`config.mk`:
```
export PLATFORM = ihp-sg13g2
export DESIGN_NAME = ctrl_mdio_sched_flat
export DESIGN_NICKNAME = d
export VERILOG_FILES = /design/src/rtl/ctrl_mdio_sched_if.sv /design/src/rtl/ctrl_mdio_sched.sv /design/src/flat_wrapper.sv
export SDC_FILE = /design/constraint.sdc
export NUM_CORES = 1
export LEC_CHECK = 0
export BUFFER_PORTS_ARGS = -buffer_cell sg13g2_buf_2
export CORE_UTILIZATION = 55
export DETAILED_ROUTE_END_ITERATION = 16
export PLACE_DENSITY_LB_ADDON = 0.05
export SLEW_MARGIN = 30
export SYNTH_ARGS = -nofsm -noshare
export SYNTH_HDL_FRONTEND = slang
export SYNTH_SLANG_ARGS = --single-unit
```
`constraint.sdc`:
```
create_clock -name sys_clk -period 6.4 [get_ports sys_clk]
set_input_delay 1.28 -clock sys_clk [delete_from_list [all_inputs] [get_ports sys_clk]]
set_output_delay 1.28 -clock sys_clk [all_outputs]
set_load 0.05 [all_outputs]
```
`src/rtl/ctrl_mdio_sched_if.sv`:
```
// Bus bundle between the CPU register path, the MDIO scheduler and the MDIO frame engine.
// master = CPU decode plus MDIO engine side; slave = the scheduler.
interface ctrl_mdio_sched_if;
    logic        cpu_req;
    logic        cpu_wr;
    logic [4:0]  cpu_phy_addr;
    logic [4:0]  cpu_reg_addr;
    logic [15:0] cpu_wdata;
    logic        cpu_ack;
    logic [15:0] cpu_rdata;
    logic        cpu_err;

    logic        mdio_req;
    logic        mdio_wr;
    logic [4:0]  mdio_phy_addr;
    logic [4:0]  mdio_reg_addr;
    logic [15:0] mdio_wdata;
    logic        mdio_done;
    logic [15:0] mdio_rdata;

    modport master (
        output cpu_req, cpu_wr, cpu_phy_addr, cpu_reg_addr, cpu_wdata,
        input  cpu_ack, cpu_rdata, cpu_err,
        input  mdio_req, mdio_wr, mdio_phy_addr, mdio_reg_addr, mdio_wdata,
        output mdio_done, mdio_rdata
    );

    modport slave (
        input  cpu_req, cpu_wr, cpu_phy_addr, cpu_reg_addr, cpu_wdata,
        output cpu_ack, cpu_rdata, cpu_err,
        output mdio_req, mdio_wr, mdio_phy_addr, mdio_reg_addr, mdio_wdata,
        input  mdio_done, mdio_rdata
    );
endinterface

```
`src/rtl/ctrl_mdio_sched.sv`:
```
// Shares one MDIO engine between the CPU register path and a periodic PHY status poller,
// and derives link/speed state from the polled register in hardware.
module ctrl_mdio_sched #(
    parameter logic [31:0] POLL_INTERVAL = 32'd10_000_000,
    parameter logic [4:0]  POLL_REG      = 5'd17,
    parameter int          LINK_BIT      = 10,
    parameter logic [15:0] TIMEOUT       = 16'd4096
) (
    input  logic              sys_clk,
    input  logic              rst,
    ctrl_mdio_sched_if.slave  bus,
    input  logic              poll_en,
    input  logic [4:0]        poll_phy_addr,
    output logic              phy_link_up,
    output logic              phy_giga_mode,
    output logic              link_change,
    output logic [7:0]        poll_timeouts
);

    typedef enum logic [1:0] {IDLE, XFER, FINISH} state_t;
    typedef enum logic {OWN_CPU, OWN_POLL} owner_t;

    state_t      state_reg, state_next;
    owner_t      owner_reg;

    logic [31:0] timer_reg;
    logic        poll_pending_reg;
    logic        last_poll_reg;

    logic        mdio_req_reg;
    logic        mdio_wr_reg;
    logic [4:0]  mdio_phy_reg;
    logic [4:0]  mdio_reg_addr_reg;
    logic [15:0] mdio_wdata_reg;
    logic [15:0] tout_cnt_reg;

    logic        cpu_ack_reg;
    logic [15:0] cpu_rdata_reg;
    logic        cpu_err_reg;
    logic        link_up_reg;
    logic        giga_reg;
    logic        chg_reg;
    logic        link_change_reg;
    logic [7:0]  poll_timeouts_reg;

    logic        grant_cpu, grant_poll;
    logic        xfer_end, timed_out;
    logic        timer_wrap;
    logic        new_link, new_giga;

    assign timer_wrap = (timer_reg == POLL_INTERVAL - 32'd1);
    assign new_link   = bus.mdio_rdata[LINK_BIT];
    assign new_giga   = (bus.mdio_rdata[15:14] == 2'b10) && new_link;

    // Arbitration and transaction sequencing. On a tie the requester not served last wins.
    always_comb begin
        state_next = state_reg;
        grant_cpu  = 1'b0;
        grant_poll = 1'b0;
        xfer_end   = 1'b0;
        timed_out  = 1'b0;
        case (state_reg)
            IDLE: begin
                if (bus.cpu_req && (!poll_pending_reg || last_poll_reg)) begin
                    grant_cpu = 1'b1;
                end else if (poll_pending_reg) begin
                    grant_poll = 1'b1;
                end
                if (grant_cpu || grant_poll) begin
                    state_next = XFER;
                end
            end
            XFER: begin
                if (bus.mdio_done) begin
                    xfer_end   = 1'b1;
                    state_next = FINISH;
                end else if (tout_cnt_reg == TIMEOUT - 16'd1) begin
                    xfer_end   = 1'b1;
                    timed_out  = 1'b1;
                    state_next = FINISH;
                end
            end
            FINISH: state_next = IDLE;
            default: state_next = IDLE;
        endcase
    end

    // A wrap always re-arms the poll, even if it lands on the grant cycle of the previous one.
    always_ff @(posedge sys_clk or posedge rst) begin
        if (rst) begin
            timer_reg        <= 32'd0;
            poll_pending_reg <= 1'b0;
        end else if (!poll_en) begin
            timer_reg        <= 32'd0;
            poll_pending_reg <= 1'b0;
        end else begin
            timer_reg <= timer_wrap ? 32'd0 : timer_reg + 32'd1;
            if (timer_wrap) begin
                poll_pending_reg <= 1'b1;
            end else if (grant_poll) begin
                poll_pending_reg <= 1'b0;
            end
        end
    end

    always_ff @(posedge sys_clk or posedge rst) begin
        if (rst) begin
            state_reg         <= IDLE;
            owner_reg         <= OWN_CPU;
            last_poll_reg     <= 1'b1;
            mdio_req_reg      <= 1'b0;
            mdio_wr_reg       <= 1'b0;
            mdio_phy_reg      <= 5'd0;
            mdio_reg_addr_reg <= 5'd0;
            mdio_wdata_reg    <= 16'd0;
            tout_cnt_reg      <= 16'd0;
            cpu_ack_reg       <= 1'b0;
            cpu_rdata_reg     <= 16'd0;
            cpu_err_reg       <= 1'b0;
            link_up_reg       <= 1'b0;
            giga_reg          <= 1'b0;
            chg_reg           <= 1'b0;
            link_change_reg   <= 1'b0;
            poll_timeouts_reg <= 8'd0;
        end else begin
            state_reg       <= state_next;
            cpu_ack_reg     <= 1'b0;
            chg_reg         <= 1'b0;
            link_change_reg <= chg_reg;

            if (grant_cpu || grant_poll) begin
                owner_reg         <= grant_poll ? OWN_POLL : OWN_CPU;
                last_poll_reg     <= grant_poll;
                mdio_req_reg      <= 1'b1;
                mdio_wr_reg       <= grant_poll ? 1'b0 : bus.cpu_wr;
                mdio_phy_reg      <= grant_poll ? poll_phy_addr : bus.cpu_phy_addr;
                mdio_reg_addr_reg <= grant_poll ? POLL_REG : bus.cpu_reg_addr;
                mdio_wdata_reg    <= grant_poll ? 16'd0 : bus.cpu_wdata;
                tout_cnt_reg      <= 16'd0;
            end

            // Results land on the edge into FINISH so they are visible during the FINISH cycle.
            if (state_reg == XFER) begin
                tout_cnt_reg <= tout_cnt_reg + 16'd1;
                if (xfer_end) begin
                    mdio_req_reg <= 1'b0;
                    if (owner_reg == OWN_CPU) begin
                        cpu_ack_reg   <= 1'b1;
                        cpu_rdata_reg <= timed_out ? 16'hFFFF : bus.mdio_rdata;
                        cpu_err_reg   <= timed_out;
                    end else if (timed_out) begin
                        if (poll_timeouts_reg != 8'hFF) begin
                            poll_timeouts_reg <= poll_timeouts_reg + 8'd1;
                        end
                    end else begin
                        link_up_reg <= new_link;
                        giga_reg    <= new_giga;
                        chg_reg     <= (new_link != link_up_reg) || (new_giga != giga_reg);
                    end
                end
            end
        end
    end

    assign bus.mdio_req      = mdio_req_reg;
    assign bus.mdio_wr       = mdio_wr_reg;
    assign bus.mdio_phy_addr = mdio_phy_reg;
    assign bus.mdio_reg_addr = mdio_reg_addr_reg;
    assign bus.mdio_wdata    = mdio_wdata_reg;
    assign bus.cpu_ack       = cpu_ack_reg;
    assign bus.cpu_rdata     = cpu_rdata_reg;
    assign bus.cpu_err       = cpu_err_reg;
    assign phy_link_up       = link_up_reg;
    assign phy_giga_mode     = giga_reg;
    assign link_change       = link_change_reg;
    assign poll_timeouts     = poll_timeouts_reg;

endmodule

```
`src/flat_wrapper.sv`:
```
// flat-port wrapper written by rule: the top's interface ports become plain ports
module ctrl_mdio_sched_flat 
#(
    parameter logic [31:0] POLL_INTERVAL = 32'd10_000_000,
    parameter logic [4:0]  POLL_REG      = 5'd17,
    parameter int          LINK_BIT      = 10,
    parameter logic [15:0] TIMEOUT       = 16'd4096
)
  (sys_clk, rst, poll_en, poll_phy_addr, phy_link_up, phy_giga_mode, link_change, poll_timeouts, bus_cpu_req, bus_cpu_wr, bus_cpu_phy_addr, bus_cpu_reg_addr, bus_cpu_wdata, bus_cpu_ack, bus_cpu_rdata, bus_cpu_err, bus_mdio_req, bus_mdio_wr, bus_mdio_phy_addr, bus_mdio_reg_addr, bus_mdio_wdata, bus_mdio_done, bus_mdio_rdata);
  ctrl_mdio_sched_if bus_i ();
  input  logic sys_clk;
  input  logic rst;
  input  logic poll_en;
  input  logic [4:0] poll_phy_addr;
  output logic phy_link_up;
  output logic phy_giga_mode;
  output logic link_change;
  output logic [7:0] poll_timeouts;
  input wire logic [$bits(bus_i.cpu_req)-1:0] bus_cpu_req;
  input wire logic [$bits(bus_i.cpu_wr)-1:0] bus_cpu_wr;
  input wire logic [$bits(bus_i.cpu_phy_addr)-1:0] bus_cpu_phy_addr;
  input wire logic [$bits(bus_i.cpu_reg_addr)-1:0] bus_cpu_reg_addr;
  input wire logic [$bits(bus_i.cpu_wdata)-1:0] bus_cpu_wdata;
  output wire logic [$bits(bus_i.cpu_ack)-1:0] bus_cpu_ack;
  output wire logic [$bits(bus_i.cpu_rdata)-1:0] bus_cpu_rdata;
  output wire logic [$bits(bus_i.cpu_err)-1:0] bus_cpu_err;
  output wire logic [$bits(bus_i.mdio_req)-1:0] bus_mdio_req;
  output wire logic [$bits(bus_i.mdio_wr)-1:0] bus_mdio_wr;
  output wire logic [$bits(bus_i.mdio_phy_addr)-1:0] bus_mdio_phy_addr;
  output wire logic [$bits(bus_i.mdio_reg_addr)-1:0] bus_mdio_reg_addr;
  output wire logic [$bits(bus_i.mdio_wdata)-1:0] bus_mdio_wdata;
  input wire logic [$bits(bus_i.mdio_done)-1:0] bus_mdio_done;
  input wire logic [$bits(bus_i.mdio_rdata)-1:0] bus_mdio_rdata;
  assign bus_i.cpu_req = bus_cpu_req;
  assign bus_i.cpu_wr = bus_cpu_wr;
  assign bus_i.cpu_phy_addr = bus_cpu_phy_addr;
  assign bus_i.cpu_reg_addr = bus_cpu_reg_addr;
  assign bus_i.cpu_wdata = bus_cpu_wdata;
  assign bus_cpu_ack = bus_i.cpu_ack;
  assign bus_cpu_rdata = bus_i.cpu_rdata;
  assign bus_cpu_err = bus_i.cpu_err;
  assign bus_mdio_req = bus_i.mdio_req;
  assign bus_mdio_wr = bus_i.mdio_wr;
  assign bus_mdio_phy_addr = bus_i.mdio_phy_addr;
  assign bus_mdio_reg_addr = bus_i.mdio_reg_addr;
  assign bus_mdio_wdata = bus_i.mdio_wdata;
  assign bus_i.mdio_done = bus_mdio_done;
  assign bus_i.mdio_rdata = bus_mdio_rdata;
  ctrl_mdio_sched #(.POLL_INTERVAL(POLL_INTERVAL), .POLL_REG(POLL_REG), .LINK_BIT(LINK_BIT), .TIMEOUT(TIMEOUT)) u_core (.sys_clk(sys_clk), .rst(rst), .bus(bus_i), .poll_en(poll_en), .poll_phy_addr(poll_phy_addr), .phy_link_up(phy_link_up), .phy_giga_mode(phy_giga_mode), .link_change(link_change), .poll_timeouts(poll_timeouts));
endmodule
```
==> results of run 1 <==
## synthesized netlist by cell type (6+ instances only)
master,n,area [sq um]
a22oi_1,39,423
nand4_1,22,240
nor2_1,46,334
nor4_1,9,98.0
a21oi_1,7,63.5
and3_1,6,76.2
o21ai_1,21,191
xor2_1,18,261
buf_1,25,181
nand2b_1,7,63.5
xnor2_1,13,189
nand3_1,21,191
dfrbpq_1,111,5440
inv_1,74,403
and2_1,14,127
nand2_1,27,196
mux2_1,21,381
## path summary, 6_finish.rpt
check,startpoint,endpoint,slack (ns),cells after the start
worst max-delay path,rst,u_core.phy_giga_mode,3.99,7
worst min-delay path,u_core.chg_reg,u_core.link_change,0.20,0
worst max register to register,u_core.state_reg[1],u_core.tout_cnt_reg[10],4.81,6
worst min register to register,u_core.chg_reg,u_core.link_change,0.20,0
max in group sys_clk,bus_cpu_req,u_core.bus.mdio_wdata[0],4.30,8
min in group asynchronous,rst,u_core.bus.mdio_reg_addr[1],1.26,2
## cell type report
type / count / area, sq um
Timing Repair Buffer: 144 / 1240
Multi-Input combinational cell: 302 / 3230
Inverter: 74 / 403
Sequential cell: 111 / 5440
Clock buffer: 17 / 392
Clock inverter: 1 / 5.44
Fill cell: 829 / 6010
## stage by stage
| step | hold slack, ns | total power, W | cells | setup WS [ns] | area (sq um) |
|---|---|---|---|---|---|
| 6_report | 0.197 | 0.00195 | 649 | 3.99 | 10700 |
| 5_1_grt | 0.202 | 0.00202 | 649 | 3.88 | 10700 |
| 4_1_cts | 0.197 | 0.00196 | 649 | 3.98 | 10700 |
| 3_5_place_dp | 0.187 | 0.00162 | 631 | 3.65 | 10300 |
| 3_3_place_gp | 0.185 | 0.00161 | 631 | 3.69 | 10300 |
| 2_1_floorplan | 0.184 | 0.00147 | 519 | 3.01 | 9370 |
## cell usage in the layout, fill, tap and decap left out, types with 2 or more instances in the layout
cell type,instances
nor4_1,9
buf_2,109
and4_1,5
mux2_1,21
nand4_1,22
nand2b_1,7
or3_1,2
xor2_1,18
nor3_2,3
a21oi_1,7
nand3_1,21
and3_1,6
inv_1,75
xnor2_1,13
buf_8,16
nand2_1,27
and2_1,14
o21ai_1,21
nor2_1,46
a22oi_1,39
dfrbpq_1,111
a21o_1,3
nor4_2,2
nor2b_1,3
or2_1,3
buf_1,35
nor3_1,5
## metal layers
layer   wire [um]  track usage
Metal2       8120        0.197
Metal4        253            0
Metal5          0            0
Metal3       7580        0.134
## worst reg2reg max path: cells and delay by family (launching register included)
family,cells,stage delay (ns)
and+or+nand+nor,4,0.94
buffers and inverters,1,0.20
DFF,1,0.18
muxes,1,0.16
## cells by family (layout without fill, tap and decap cells)
logic type             Yosys count  after routing  synth area share
XOR/XNOR                        31             31            0.0480
multiplexers                    21             21            0.0407
AND/OR/NAND/NOR                179            179             0.178
AO/OA/AOI/OAI                   71             71            0.0779
flip-flops                     111            111             0.580
buffers and inverters          106            236            0.0751
## report_power, final
part	switching, W	internal [W]
Combinational	0.000313	0.000130
Sequential	0.0000489	0.00111
Clock	0.000155	0.000189
Total	0.000517	0.00143
==> results.json, run 1 <==
{
  "status": "finished, violations left",
  "num_vias": 3916,
  "clk_latency_ns": 0.33,
  "antennaDiodeCount": 0,
  "grt_max_degree": 17,
  "drcViolationCount": 0,
  "ir_worst_vdd_mv": 1.43,
  "slowest_delay_ns": 0.25,
  "min_period_ns": 2.41,
  "place_hpwl_um": 12500,
  "violations": "max-fanout violations",
  "vias_per_cell": 6.03,
  "final-setup-viol-count": 0,
  "totalWireLength_um": 16000,
  "firstDrtPassIters": 4,
  "ys_warn_count": 1,
  "path_buf_inv": 7,
  "required_ns": 6.55,
  "netlist_area_sq_um": 9370,
  "start_util": 0.561,
  "synth_ff_type": "dfrbpq_1",
  "cts.path.max_buffers": 2,
  "grt_pass1_wl_um": 25800,
  "crit_family": "buffers and inverters",
  "htreeDepth": 4,
  "skew_ns": 0.00478,
  "rsz0062_at_grt": "false",
  "ys_seq_area_frac": 0.580,
  "hold_buffers": 0,
  "tritoncts": "built",
  "finish.utilization": 0.641,
  "syn_area_per_cell_sq_um": 18.1,
  "setup_tns_ns": 0,
  "drv_fanout": 1,
  "worst-path-max-fanout": 8,
  "drv_slew": 0,
  "fin_crit_sh": 0.376,
  "drive_gt1_frac": 0.206,
  "fin_nets": 703,
  "synth_cell_types": 34,
  "post_cts_resized": 0,
  "cts.sinks": 111,
  "clk_pin_slew_ns": 0.04,
  "drt_iter0_drc": 191,
  "ctsRootBufferMaster": "buf_4",
  "die_w_um": 166,
  "crit_type": "input port to async pin",
  "rows": 34,
  "routabilityCongestion": 0.571,
  "port_buffers": 109,
  "wl_per_cell_um": 24.6,
  "p_per_area_nw_per_um2": 182,
  "arrival_ns": 2.56,
  "cts_buffers": 17,
  "crit_path_top_delay_cell": "buf_1",
  "syn_to_final_growth_pct": 14.3,
  "dieArea_sq_um": 27400,
  "maxCapViolCount": 0,
  "cp-end-kind": "async pin",
  "p_leak_nw": 435,
  "cts_setup_buffers": 0,
  "hold_violations": 0,
  "antenna_left": 0,
  "antenna_found_initial": 0,
  "start_kind": "input port",
  "tapCellCount": 0,
  "design.core.area_sq_um": 16700,
  "worstPathCellList": "buf_2 > inv_1 > buf_1 > buf_1 > buf_1 > buf_1 > buf_1",
  "grt_usage": 0.0810,
  "slew_headroom": 0.848,
  "worst_path_most_repeated_cell": "buf_1",
  "pin_count": 110,
  "min_path_type": "flop to flop",
  "globalRouteOverflowTotal": 0,
  "tightest_slew_ns": 0.380,
  "fmax_ghz": 0.415,
  "die_h_um": 166,
  "synthCells": 519,
  "ys_ff_latch": 111,
  "grt_pass1_vias": 4184,
  "synth_nets": 572,
  "largest_reg_flops": 32
}
(Power assumes the default switching activity.)
==> inputs of run 2 (changes only) <==
--- a/config.mk
+++ b/config.mk
@@ -6,7 +6,7 @@
 export NUM_CORES = 1
 export LEC_CHECK = 0
 export BUFFER_PORTS_ARGS = -buffer_cell sg13g2_buf_2
-export CORE_UTILIZATION = 55
+export CORE_UTILIZATION = 50
 export DETAILED_ROUTE_END_ITERATION = 16
 export PLACE_DENSITY_LB_ADDON = 0.05
 export SLEW_MARGIN = 30
==> constraint.sdc (replaced) <==
create_clock -name sys_clk -period 2.15 [get_ports sys_clk]
set_input_delay 0.43 -clock sys_clk [delete_from_list [all_inputs] [get_ports sys_clk]]
set_output_delay 0.43 -clock sys_clk [all_outputs]
set_load 0.05 [all_outputs]
==> run 2 against run 1 <==
Compared with the run above: the flow still finishes with violations (max-fanout violations); total power grew to 3.0 times the previous value; cell count is 0.62% higher; setup slack worse by 3.4 ns; critical endpoint is now u_core.timer_reg[18]; hold slack better by 0.0013 ns; critical path type is now flop to flop; register-to-register slack worse by 4.2 ns; routed wire length is 3.2% higher; critical path depth is 2 lower.
==> results.json, run 2 (synthesized netlist as in run 1, its figures left out) <==
{
  "grt_usage": 0.0759,
  "tapCellCount": 0,
  "crit_type": "flop to flop",
  "hold_buffers": 0,
  "total_power_w": 0.00581,
  "globalRouteOverflowTotal": 0,
  "status": "finished, violations left",
  "start_kind": "flop",
  "port_buffers": 109,
  "place_hpwl_um": 12900,
  "worst-path-max-fanout": 5,
  "final-setup-viol-count": 0,
  "antennaDiodeCount": 0,
  "drv_slew": 0,
  "drcViolationCount": 0,
  "antenna_left": 0,
  "die_h_um": 172,
  "post_cts_resized": 0,
  "syn_to_final_growth_pct": 14.7,
  "required_ns": 2.37,
  "maxCapViolCount": 0,
  "p_per_area_nw_per_um2": 541,
  "finish.utilization": 0.596,
  "ctsRootBufferMaster": "buf_4",
  "vias_per_cell": 5.89,
  "die_w_um": 172,
  "sw_frac_of_total": 0.266,
  "cp-end-kind": "flop",
  "stdcell_area_sq_um": 10700,
  "mostFrequentLayoutCells": "111 x buf_2, 111 x dfrbpq_1, 74 x inv_1, 46 x nor2_1, 39 x a22oi_1",
  "drt_iter0_drc": 159,
  "grt_pass1_vias": 4162,
  "p_leak_nw": 516,
  "rsz0062_at_grt": "false",
  "rows": 35,
  "largest_reg_flops": 32,
  "slew_headroom": 0.839,
  "fin_nets": 707,
  "num_vias": 3849,
  "tritoncts": "built",
  "cts.sinks": 111,
  "drv_fanout": 1,
  "wl_metal2_um": 8130,
  "metal4_length_um": 87,
  "pin_count": 110,
  "clk_pin_slew_ns": 0.04,
  "min_period_ns": 1.53,
  "arrival_ns": 1.75,
  "violations": "max-fanout violations",
  "hold_violations": 0,
  "dpl_cell_area_sq_um": 10300,
  "cts_setup_buffers": 0,
  "fin_crit_sh": 0.711,
  "antenna_found_initial": 0,
  "routabilityCongestion": 0.547,
  "grt_pass1_wl_um": 26100,
  "cts_buffers": 17,
  "seqPwrFrac": 0.593,
  "wl_per_cell_um": 25.2,
  "skew_ns": 0.00305,
  "setup_tns_ns": 0,
  "cts.path.max_buffers": 2,
  "ir_worst_vdd_mv": 5.48,
  "start_util": 0.520,
  "min_path_type": "flop to flop",
  "htreeDepth": 4,
  "drive_gt1_frac": 0.210,
  "grt_max_degree": 17,
  "tightest_slew_ns": 0.403,
  "p_switching_w": 0.00154,
  "fmax_ghz": 0.654,
  "r2r_cells": 5,
  "dieArea_sq_um": 29600,
  "clk_latency_ns": 0.33,
  "firstDrtPassIters": 4,
  "internal-power_w": 0.00426,
  "r2r_slack_ns": 0.62,
  "clkPwrFrac": 0.178,
  "dr_wl_metal3_um": 8240,
  "whs_path_depth": 0,
  "design.core.area_sq_um": 18000,
  "totalWireLength_um": 16500,
  "p_comb_frac": 0.229
}
## run 2: metal layers
| layer | vias to the layer above | global-route usage | part of all wire |
|---|---|---|---|
| Metal1 | 2096 | - | - |
| Metal2 | 1728 | 0.173 | 0.49 |
| Metal3 | 25 | 0.134 | 0.50 |
| Metal4 | 0 | 0 | 0.0053 |
| Metal5 | - | 0 | 0 |
## run 2: per-stage QoR
stage               hold slack (ns)  worst slack, ns  std cells
floorplan                     0.184            0.540        519
global placement              0.185            0.594        635
detailed placement            0.191            0.551        635
CTS                           0.200            0.631        653
global route                  0.207            0.452        653
finish                        0.198            0.621        653
## run 2: area by class of cell
cell class / count / area, sq um
Timing Repair Buffer: 148 / 1280
Fill cell: 934 / 7290
Inverter: 74 / 405
Clock buffer: 17 / 392
Clock inverter: 1 / 5.44
Sequential cell: 111 / 5440
Multi-Input combinational cell: 302 / 3230
## run 2: final timing paths
check	endpoint	start
max	u_core.timer_reg[18]	u_core.timer_reg[0]
min	u_core.link_change	u_core.chg_reg
max reg2reg	u_core.timer_reg[18]	u_core.timer_reg[0]
min reg2reg	u_core.link_change	u_core.chg_reg
max in group asynchronous	u_core.timer_reg[6]	rst
min in group asynchronous	u_core.bus.mdio_wdata[13]	rst
## run 2: power groups by stage
stage          Combinational [W]  Sequential (W)  Clock, W
4_1_cts                  0.00134         0.00345   0.00107
5_1_grt                  0.00142         0.00348   0.00113
6_report                 0.00133         0.00344   0.00103
3_3_place_gp             0.00134         0.00347         0
2_1_floorplan           0.000326         0.00405         0
3_5_place_dp             0.00134         0.00348         0
## run 2: worst max-delay path, cell delays in order, from the launching register on
cell	delay, ns
dfrbpq_1	0.23
nand4_1	0.37
nor4_1	0.35
and2_1	0.20
nand3_1	0.11
mux2_1	0.14
